File: src/rtl/sar_adc_pkg.sv
// Shared types and default constants for the SAR ADC controller.
package sar_adc_pkg;

  typedef enum logic [1:0] {
    IDLE    = 2'd0,
    SAMPLE  = 2'd1,
    CONVERT = 2'd2,
    DONE    = 2'd3
  } sar_state_e;

  localparam int DEF_WIDTH         = 8;
  localparam int DEF_SAMPLE_CYCLES = 4;

endpackage

File: src/rtl/sar_adc_ctrl_cmp_sync.sv
// 2-flop synchronizer for the asynchronous comparator output.
// Only built when SAR_ADC_CTRL_CMP_SYNC_EN is defined; the default build
// samples the comparator directly and carries no synchronizer flops.
`ifdef SAR_ADC_CTRL_CMP_SYNC_EN
module cmp_sync (
  input  logic clk,
  input  logic rst,
  input  logic d,
  output logic q
);

  logic meta;

  // Two back-to-back flops, both cleared by reset
  always_ff @(posedge clk or posedge rst) begin
    if (rst) begin
      meta <= 1'b0;
      q    <= 1'b0;
    end else begin
      meta <= d;
      q    <= meta;
    end
  end

endmodule
`endif

File: src/rtl/sar_adc_ctrl.sv
// Successive-approximation ADC controller: track phase, MSB-first binary
// search on the feedback DAC, then a valid/ready result handshake.
// Option macro SAR_ADC_CTRL_CMP_SYNC_EN: synchronize cmp_in through two
// flops and stretch every trial to 3 clocks so the decision sees a settled,
// synchronized comparator value.
module sar_adc_ctrl
  import sar_adc_pkg::*;
#(
  parameter int WIDTH         = DEF_WIDTH,
  parameter int SAMPLE_CYCLES = DEF_SAMPLE_CYCLES
) (
  input  logic             clk,
  input  logic             rst,
  input  logic             start,
  input  logic             cmp_in,
  output logic             busy,
  output logic             sample_en,
  output logic [WIDTH-1:0] dac_code,
  output logic [WIDTH-1:0] result,
  output logic             result_valid,
  input  logic             result_ready
);

  localparam int               IW      = $clog2(WIDTH);
  localparam logic [7:0]       SC_LOAD = 8'(SAMPLE_CYCLES - 1);
  localparam logic [WIDTH-1:0] ONE     = WIDTH'(1);
  localparam logic [IW-1:0]    TOP     = IW'(WIDTH - 1);

  sar_state_e       state;
  logic [7:0]       smp_cnt;
  logic [IW-1:0]    bit_idx;
  logic             cmp_d;
  logic             trial_end;
  logic [WIDTH-1:0] decided;

`ifdef SAR_ADC_CTRL_CMP_SYNC_EN
  logic [1:0] tr_cnt;

  cmp_sync u_cmp_sync (
    .clk (clk),
    .rst (rst),
    .d   (cmp_in),
    .q   (cmp_d)
  );

  // Decision only on the third cycle of a trial, when the synchronizer
  // output reflects the comparator during this trial code
  assign trial_end = (tr_cnt == 2'd2);
`else
  assign cmp_d     = cmp_in;
  assign trial_end = 1'b1;
`endif

  // Current trial code with bit i kept (cmp=1) or cleared (cmp=0)
  always_comb begin
    decided = dac_code;
    if (!cmp_d) decided = dac_code & ~(ONE << bit_idx);
  end

  // Control FSM; every output is a register
  always_ff @(posedge clk or posedge rst) begin
    if (rst) begin
      state        <= IDLE;
      busy         <= 1'b0;
      sample_en    <= 1'b0;
      dac_code     <= '0;
      result       <= '0;
      result_valid <= 1'b0;
      smp_cnt      <= '0;
      bit_idx      <= '0;
`ifdef SAR_ADC_CTRL_CMP_SYNC_EN
      tr_cnt       <= '0;
`endif
    end else begin
      case (state)
        IDLE: begin
          if (start) begin
            state     <= SAMPLE;
            busy      <= 1'b1;
            sample_en <= 1'b1;
            smp_cnt   <= SC_LOAD;
          end
        end
        SAMPLE: begin
          if (smp_cnt == 8'd0) begin
            state     <= CONVERT;
            sample_en <= 1'b0;
            bit_idx   <= TOP;
            dac_code  <= ONE << TOP;
`ifdef SAR_ADC_CTRL_CMP_SYNC_EN
            tr_cnt    <= '0;
`endif
          end else begin
            smp_cnt <= smp_cnt - 8'd1;
          end
        end
        CONVERT: begin
          if (trial_end) begin
`ifdef SAR_ADC_CTRL_CMP_SYNC_EN
            tr_cnt <= '0;
`endif
            if (bit_idx == '0) begin
              state        <= DONE;
              busy         <= 1'b0;
              dac_code     <= decided;
              result       <= decided;
              result_valid <= 1'b1;
            end else begin
              dac_code <= decided | (ONE << (bit_idx - 1'b1));
              bit_idx  <= bit_idx - 1'b1;
            end
          end
`ifdef SAR_ADC_CTRL_CMP_SYNC_EN
          else begin
            tr_cnt <= tr_cnt + 2'd1;
          end
`endif
        end
        DONE: begin
          // start is deliberately not looked at here, even on the handshake cycle
          if (result_ready) begin
            state        <= IDLE;
            result_valid <= 1'b0;
            dac_code     <= '0;
          end
        end
        default: state <= IDLE;
      endcase
    end
  end

endmodule

File: config.mk
export PLATFORM = ihp-sg13g2
export DESIGN_NAME = sar_adc_ctrl
export DESIGN_NICKNAME = d
export VERILOG_FILES = /design/src/rtl/sar_adc_pkg.sv /design/src/rtl/sar_adc_ctrl_cmp_sync.sv /design/src/rtl/sar_adc_ctrl.sv
export SDC_FILE = /design/constraint.sdc
export NUM_CORES = 1
export LEC_CHECK = 0
export ABC_AREA = 1
export BUFFER_PORTS_ARGS = -buffer_cell sg13g2_buf_2
export CAP_MARGIN = 20
export CORE_UTILIZATION = 51
export DETAILED_ROUTE_END_ITERATION = 12
export GPL_ROUTABILITY_DRIVEN = 0
export HOLD_SLACK_MARGIN = 0.15
export PLACE_DENSITY = 0.73
export SYNTH_ARGS = -nofsm -noshare
export SYNTH_HDL_FRONTEND = slang
export SYNTH_SLANG_ARGS = --single-unit
File: constraint.sdc
create_clock -name clk -period 1.2 [get_ports clk]
set_clock_uncertainty 0.05 [all_clocks]
set_input_delay 0.06 -clock clk [delete_from_list [all_inputs] [get_ports clk]]
set_output_delay 0.06 -clock clk [all_outputs]
set_load 0.01 [all_outputs]
==> results.json, run 1 <==
{
  "status": "finished, violations left",
  "violations": "setup timing",
  "ir_drop_v": 0.00806,
  "pin_count": 24,
  "grt_max_degree": 9,
  "antenna_found_initial": 0,
  "cp-start-kind": "flop",
  "grt_usage": 0.0627,
  "dieArea_um2": 12100,
  "cts_tree": "built",
  "root_buffer": "buf_4",
  "synthMuxAreaShare": 0.0126,
  "cpMaxStageDelayCell": "dfrbpq_2",
  "synth_top_area_frac": 0.545,
  "fin_ws_ns": -0.0533,
  "ys_types": 22,
  "placementRows": 19,
  "totalWireLength_um": 5180,
  "tapCellCount": 0,
  "hpwl_um": 3920,
  "mappedNetlistArea_um2": 2870,
  "ys_top_cells_by_area": "dfrbpq_1 55%, nand2_1 6.8%, o21ai_1 6.6%, inv_1 5.7%, nor2_1 4.8%",
  "clock_sinks": 32,
  "cp_top_family": "simple AND/OR/NAND/NOR gates",
  "clock_latency_ns": 0.22,
  "finalSetupTns_ns": -0.147,
  "yosys.cell_count.top_type": "dfrbpq_1",
  "cp_data_required_time_ns": 1.25,
  "syn_nets": 190,
  "post-route-period-util": 1.04,
  "power_density_nw_per_um2": 1210,
  "p_leak_uw": 0.139,
  "cp_max_fo": 4,
  "min_path_type": "flop to flop",
  "critical_path_class": "flop to flop",
  "synthFlopType": "dfrbpq_1",
  "synth_simple_gate_area_frac": 0.220,
  "critPathMaxStageDelay_ns": 0.19,
  "setup_violations": 14,
  "yosysWarnings": 1,
  "clk_pin_slew_ns": 0.04,
  "numCtsBuffers": 9,
  "first_global_vias": 1354,
  "hold_viol": 0,
  "netlist_instances": 185,
  "h-tree-depth": 3,
  "maxCapViolCount": 0,
  "postRouteAntennaNets": 0,
  "rsz0062_at_grt": "yes",
  "clockBufferDepth": 2,
  "avgViaCountPerCell": 5.91,
  "seqCellArea_um2": 1570,
  "synth_xor_area_frac": 0.0152,
  "finalCriticalPeriod_ns": 1.25,
  "drt_iter0_markers": 87,
  "multi_input_area_um2": 1110,
  "drive_gt1_frac": 0.236,
  "max_freq_ghz": 0.798,
  "syn_to_final_growth_pct": 18.9,
  "die_x_um": 110,
  "core_um2": 5340,
  "yosysTopAreaCell": "dfrbpq_1",
  "slew_viol_final": 0,
  "worst_setup_path_end_kind": "flop",
  "tightest_slew_ns": 0.259,
  "vias": 1400,
  "fp.dieH_um": 110,
  "nets": 244,
  "synth_comb_area_leader": "simple AND/OR/NAND/NOR gates",
  "grt_pass1_wl_um": 8150,
  "ys_ff_latch": 32,
  "wl_per_cell_um": 21.9,
  "drc": 0,
  "slew_headroom": 0.897,
  "path_cells": "nor2_2 -> nand3_1 -> nor3_2 -> nand3_1 -> nand2_2 -> buf_1 -> buf_1 -> nand4_1 -> nand2_1",
  "grt-ovfl-total": 0,
  "antennaDiodeCount": 0,
  "ys_seq_area_frac": 0.545,
  "hold_ws_ns": 0.235,
  "start_util": 0.538,
  "portBuffers": 23,
  "yosys-top-cells-count": "32 x dfrbpq_1, 30 x inv_1, 27 x nand2_1, 21 x o21ai_1, 19 x nor2_1",
  "cp.buffers_inverters": 2,
  "worstPathArrival_ns": 1.30,
  "synth-compound-area-share": 0.136,
  "drv_fanout": 0,
  "fillers": 279,
  "first_pass_iters": 4,
  "avgSynthCellArea_um2": 15.5
}
where the power goes:
part | internal (uW) | switching, uW | total (uW)
sequential | 2050 | 207 | 2250
clock | 273 | 233 | 507
combinational | 547 | 834 | 1380
total | 2870 | 1270 | 4140
path summary, 6_finish.rpt:
path	from	end	slack, ns	cells past startpoint
setup / recovery	smp_cnt[1]	state[1]	-0.05	9
hold / removal	smp_cnt[7]	smp_cnt[7]	0.23	2
setup reg to reg	smp_cnt[1]	state[1]	-0.05	9
hold reg to reg	smp_cnt[7]	smp_cnt[7]	0.23	2
max in group asynchronous	rst	dac_code[0]	0.26	4
min in group asynchronous	rst	bit_idx[1]	0.51	3
cells by family after synthesis:
logic type      count (synthesis)
buf+inv                        34
xor+xnor                        3
simple gates                   74
mux                             2
flops                          32
compound gates                 40
layout by cell type (no fill, tap or decap), drive strengths merged:
cell type,instances
a21oi,11
nor2b,1
nand3b,1
o21ai,21
nand4,1
dlygate4sd3,4
dfrbpq,32
a21o,8
nand2b,1
nand2,36
xnor2,3
nor3,6
buf,50
inv,32
mux2,2
nor2,21
and3,2
nand3,5
layer usage:
| layer | track usage | wire (um) | vias up |
|---|---|---|---|
| Metal1 | - | - | 728 |
| Metal2 | 0.167 | 2840 | 626 |
| Metal3 | 0.0935 | 2190 | 44 |
| Metal4 | 0 | 145 | 2 |
| Metal5 | 0 | 5 | - |
timing repair:
| action | CTS | global route |
|---|---|---|
| hold buffers | 4 | 0 |
| gates resized for setup | 1 | 8 |
| endpoints found under the setup margin | 8 | 26 |
| setup buffers | 0 | 4 |
| endpoints found under the hold margin | 14 | 0 |
| pin swaps | 0 | 5 |
tightest hold or removal path: cells and delay by family, from the launching register on:
| kind | cells | cell delay, ns |
|---|---|---|
| flops | 1 | 0.17 |
| buf+inv | 1 | 0.04 |
| simple gates | 1 | 0.04 |
stage by stage:
step | util | instance area (um^2) | worst slack (ns) | cells | power, uW
after floorplan | - | 2870 | 0.0119 | 185 | 3080
after global placement | 0.592 | 3160 | 0.0564 | 220 | 3460
after detailed placement | 0.592 | 3160 | -0.00450 | 220 | 3540
after CTS | 0.630 | 3370 | 0.0177 | 233 | 4070
after global routing | 0.639 | 3420 | -0.138 | 237 | 4390
final | 0.639 | 3420 | -0.0533 | 237 | 4140
registers in the layout (all words and copies together), names as in the netlist:
signal and count:
busy 1, sample_en 1, state 2, dac_code 8, result 8, smp_cnt 8, result_valid 1, bit_idx 3
area by class of cell:
type                    instances  share of cell area
flip-flops and latches         32               0.460
repair buffers                 45               0.123
multi-input cells             119               0.326
inverters                      32              0.0531
clock buffers                   9              0.0382
No activity file was read; power rests on OpenSTA's default activity.
==> run 2, diff against run 1 <==
- ABC_AREA: 1 -> not set
- SLEW_MARGIN: not set -> 30
==> results.json, run 2 <==
{
  "synthFlopType": "dfrbpq_1",
  "grt_pass1_wl_um": 8400,
  "cp-start-kind": "flop",
  "nets": 226,
  "min_path_type": "primary input to asynchronous set/reset pin",
  "syn_nets": 176,
  "placed_area_um2": 3180,
  "cp_max_fo": 5,
  "yosysWarnings": 1,
  "ir_drop_v": 0.0102,
  "drive_gt1_frac": 0.183,
  "drv_fanout": 0,
  "top_regs": "dac_code: 8 flops, result: 8 flops, smp_cnt: 8 flops",
  "clockBufferDepth": 2,
  "die_x_um": 111,
  "final_area_um2": 3370,
  "wl_per_cell_um": 23.8,
  "portBuffers": 23,
  "ys_seq_area_frac": 0.539,
  "start_util": 0.541,
  "drt_iter0_markers": 86,
  "finalSetupTns_ns": 0,
  "grt_max_degree": 9,
  "fin_cells": 219,
  "postLayoutCoreUtil": 0.627,
  "ys_top_cells_by_area": "dfrbpq_1 54%, o21ai_1 9.4%, nand2_1 4.2%, a21oi_1 4.1%, mux2_1 3.7%",
  "totalWireLength_um": 5210,
  "finalCriticalPeriod_ns": 1.12,
  "p_leak_uw": 0.144,
  "clock_latency_ns": 0.22,
  "drc": 0,
  "ys_ff_latch": 32,
  "mostFrequentLayoutCells": "32 x dfrbpq_1, 30 x o21ai_1, 23 x buf_2",
  "cts_resized": 0,
  "tightest_slew_ns": 0.354,
  "netlist_instances": 171,
  "core_um2": 5380,
  "worstPathArrival_ns": 1.17,
  "clk_pin_slew_ns": 0.04,
  "setup_violations": 0,
  "cp_data_required_time_ns": 1.25,
  "vias": 1432,
  "worst_setup_path_end_kind": "flop",
  "slew_headroom": 0.859,
  "postRouteAntennaNets": 0,
  "layout_commonest_cell": "dfrbpq_1",
  "ys_types": 27,
  "fp.dieH_um": 111,
  "critPathMaxStageDelay_ns": 0.30,
  "grt-ovfl-total": 0,
  "status": "finished, final reports clean",
  "first_pass_iters": 4,
  "slew_viol_final": 0,
  "dieArea_um2": 12200,
  "clock_sinks": 32,
  "yosys.cell_count.top_type": "dfrbpq_1",
  "mappedNetlistArea_um2": 2910,
  "cpMaxStageDelayCell": "or4_1",
  "numCtsBuffers": 9,
  "syn_to_final_growth_pct": 15.9,
  "max_freq_ghz": 0.892,
  "path_cells": "or4_1 -> nor3_2 -> mux2_1 -> a21o_1",
  "antennaDiodeCount": 0,
  "hold_ws_ns": 0.210,
  "rsz0062_at_grt": "no",
  "hold_viol": 0,
  "placementRows": 19,
  "root_buffer": "buf_4",
  "power_density_nw_per_um2": 1140,
  "hpwl_um": 3980,
  "placed_cells": 205,
  "h-tree-depth": 3,
  "critical_path_class": "flop to flop",
  "pin_count": 24,
  "ff2ff_setup_slack_ns": 0.08,
  "yosysTopAreaCell": "dfrbpq_1",
  "avgSynthCellArea_um2": 17.0,
  "maxCapViolCount": 0,
  "antenna_found_initial": 0,
  "avgViaCountPerCell": 6.54,
  "cts_tree": "built",
  "grt_usage": 0.0630,
  "yosys-top-cells-count": "32 x dfrbpq_1, 30 x o21ai_1, 17 x nand2_1, 13 x a21oi_1, 10 x inv_1",
  "post-route-period-util": 0.934,
  "synth_top_area_frac": 0.539,
  "tapCellCount": 0,
  "first_global_vias": 1392
}
==> run 2: cell types whose count changed after synthesis, sizes merged, moves of 6 or more <==
cell,change
o21ai,+9
inv,-21
nor2,-15
nand2,-18
nand2b,+6
==> run 2: power breakdown <==
part / internal [uW] / total (uW) / switching (uW)
Sequential: 1950 / 2190 / 239
Clock: 273 / 501 / 228
Combinational: 498 / 1160 / 663
Total: 2720 / 3850 / 1130
==> run 2: area by class of cell <==
cell class / count / area [um^2]
inverter: 11 / 61.7
timing repair buffer: 46 / 410
multi-input combinational: 121 / 1200
clock buffer: 9 / 131
fill: 281 / 2000
sequential: 32 / 1570
==> run 2: through the flow <==
stage	total power, uW	setup WS, ns
after floorplan	2940	0.184
after global placement	3270	0.143
after detailed placement	3320	0.0884
after CTS	3840	0.0689
after global routing	4060	0.00151
final	3850	0.0792
==> run 2: critical path: cells and delay by family (launching register included) <==
| kind | cells | cell delay [ns] |
|---|---|---|
| multiplexers | 1 | 0.19 |
| AND/OR/NAND/NOR | 2 | 0.44 |
| AO/OA/AOI/OAI | 1 | 0.11 |
| flip-flops | 1 | 0.22 |
==> run 2: cell families after synthesis <==
kind of cell / Yosys count / synth area share
xor gates and xnor gates: 1 / 0.00499
and+or+nand+nor: 64 / 0.208
buffers and inverters: 18 / 0.0480
muxes: 6 / 0.0374
DFF: 32 / 0.539
AOI/OAI and AO/OA: 50 / 0.163
==> run 2: per-layer routing <==
| metal | vias up | global-route usage | wire length, um |
|---|---|---|---|
| Metal1 | 722 | - | - |
| Metal2 | 674 | 0.164 | 2760 |
| Metal3 | 36 | 0.0966 | 2340 |
| Metal4 | 0 | 0 | 107 |
| Metal5 | - | 0 | 0 |
==> run 2: final timing paths <==
| path | startpoint | endpoint | cells past startpoint |
|---|---|---|---|
| max | smp_cnt[3] | smp_cnt[6] | 4 |
| min | rst | dac_code[7] | 3 |
| max reg2reg | smp_cnt[3] | smp_cnt[6] | 4 |
| min reg2reg | result[7] | result[7] | 2 |
| max in group asynchronous | rst | dac_code[0] | 3 |
| min in group clk | result[7] | result[7] | 2 |
==> run 2: repair_timing <==
item | in CTS | in global routing
hold buffers | 3 | 0
endpoints found under the setup margin | 0 | 1
setup buffers | 0 | 2
hold endpoints to repair | 9 | 0
==> run 3, diff against run 2 <==
- CTS_BUF_LIST: not set -> sg13g2_buf_16
- PLACE_DENSITY: 0.73 -> 0.77
==> results.json, run 3 (same netlist as run 2, synthesis figures left out) <==
{
  "status": "finished, final reports clean",
  "antennaDiodeCount": 0,
  "startpoint": "smp_cnt[0]",
  "post-route-period-util": 0.929,
  "max_freq_ghz": 0.897,
  "fillers": 250,
  "avgViaCountPerCell": 6.59,
  "grt-ovfl-total": 0,
  "seqCellArea_um2": 1570,
  "slew_headroom": 0.847,
  "drt_iter0_markers": 76,
  "worst_r2r_endpoint": "smp_cnt[6]",
  "vias": 1429,
  "hold_viol": 0,
  "start_util": 0.541,
  "nets": 224,
  "layout_commonest_cell": "dfrbpq_1",
  "drv_fanout": 0,
  "mostFrequentLayoutCells": "32 x dfrbpq_1, 30 x o21ai_1, 24 x buf_2",
  "worst_setup_path_end_kind": "flop",
  "slew_viol_final": 0,
  "totalWireLength_um": 5310,
  "placed_area_um2": 3170,
  "first_pass_iters": 4,
  "drc": 0,
  "syn_to_final_growth_pct": 24.4,
  "cts_resized": 0,
  "grt_pass1_wl_um": 8670,
  "pin_count": 24,
  "seqPwrFrac": 0.453,
  "grt_usage": 0.0660,
  "wl_per_cell_um": 24.5,
  "p_sw_uw": 1280,
  "clock_latency_ns": 0.16,
  "antenna_found_initial": 0,
  "setup_violations": 0,
  "ff2ff_setup_slack_ns": 0.09,
  "use_metal3": 0.0955,
  "clockBufferDepth": 2,
  "min_path_type": "primary input to flop",
  "portBuffers": 23,
  "cts_tree": "built",
  "top_regs": "dac_code: 8 flops, result: 8 flops, smp_cnt: 8 flops",
  "dieArea_um2": 12200,
  "grt-busiest-layer": "Metal2",
  "core_um2": 5380,
  "final_area_um2": 3620,
  "cp_max_fo": 6,
  "placementRows": 19,
  "worstPathArrival_ns": 1.10,
  "rsz0062_at_grt": "no",
  "root_buffer": "buf_16",
  "postRouteAntennaNets": 0,
  "tightest_slew_ns": 0.385,
  "hpwl_um": 3920,
  "multi_input_area_um2": 1200,
  "grt_max_degree": 9,
  "sw_frac_of_total": 0.265,
  "ir_drop_v": 0.0127,
  "fp.dieH_um": 111,
  "maxCapViolCount": 0,
  "ff2ff_path_depth": 4,
  "finalCriticalPeriod_ns": 1.11,
  "power_density_nw_per_um2": 1330,
  "tapCellCount": 0,
  "cp_data_required_time_ns": 1.19,
  "dr_wl_metal3_um": 2270,
  "h-tree-depth": 3,
  "drive_gt1_frac": 0.184,
  "numCtsBuffers": 9,
  "internal-power_uw": 3540,
  "pwr-share-clk": 0.302,
  "finalSetupTns_ns": 0,
  "p_leak_uw": 0.139,
  "cp-endpoint": "smp_cnt[6]",
  "grtUsagemetal4": 0,
  "first_global_vias": 1426,
  "gr-usage-metal2": 0.179,
  "comb_power_share": 0.245,
  "wirelength_metal2_um": 2860,
  "cp-start-kind": "flop",
  "clk_pin_slew_ns": 0.02,
  "dr_wl_metal4_um": 167,
  "die_x_um": 111,
  "r2r_start": "smp_cnt[0]",
  "critical_path_class": "flop to flop",
  "clock_sinks": 32
}
==> run 3: changes by cell type in the layout (fill, tap and decap cells not counted), sizes merged <==
cell	before	now
dlygate4sd3	3	2
buf	52	51
==> run 3: worst min-delay path by stage <==
stage,start,end,slack [ns],depth (start not counted)
after global routing,start,sample_en,0.19,3
after global placement,cmp_in,result[0],0.22,3
after detailed placement,cmp_in,result[0],0.22,3
after CTS,start,smp_cnt[1],0.16,4
final,start,sample_en,0.18,3
after floorplan,cmp_in,result[0],0.12,2
==> run 3: metal layers <==
metal | part of all wire | vias to the layer above
Metal2 | 0.54 | 664
Metal3 | 0.43 | 45
Metal4 | 0.031 | 0
Metal5 | 0 | -
Metal1 | - | 720
==> run 3: worst max-delay path, stage by stage, from the launching register on <==
cell      delay, ns
dfrbpq_1       0.22
or4_1          0.31
nor3_2         0.12
mux2_1         0.19
a21o_1         0.11
==> run 3: layout make-up <==
type,count,share of cell area
sequential,32,0.433
multi-input combinational,121,0.332
clock buffer,9,0.113
timing repair buffer,44,0.105
inverter,11,0.0170
==> run 3: stage by stage <==
stage | instances | utilization | power [uW] | worst slack, ns | hold slack (ns)
6_report | 217 | 0.673 | 4810 | 0.0852 | 0.177
2_1_floorplan | 171 | - | 2940 | 0.184 | 0.115
3_3_place_gp | 204 | 0.589 | 3260 | 0.149 | 0.217
5_1_grt | 217 | 0.673 | 5060 | 0.0102 | 0.186
3_5_place_dp | 204 | 0.589 | 3330 | 0.0988 | 0.223
4_1_cts | 215 | 0.671 | 4800 | 0.0930 | 0.160
==> run 3: power by group through the flow <==
stage,clock network (uW),registers [uW],logic (uW)
after CTS,1470,2180,1160
after global routing,1520,2210,1330
after global placement,0,2170,1090
final,1450,2180,1180
after detailed placement,0,2190,1140
after floorplan,0,2150,795
==> run 3: timing repair <==
item,CTS,global route
hold endpoints to repair,3,0
setup buffers,0,2
setup endpoints to repair,0,4
hold buffers,2,0
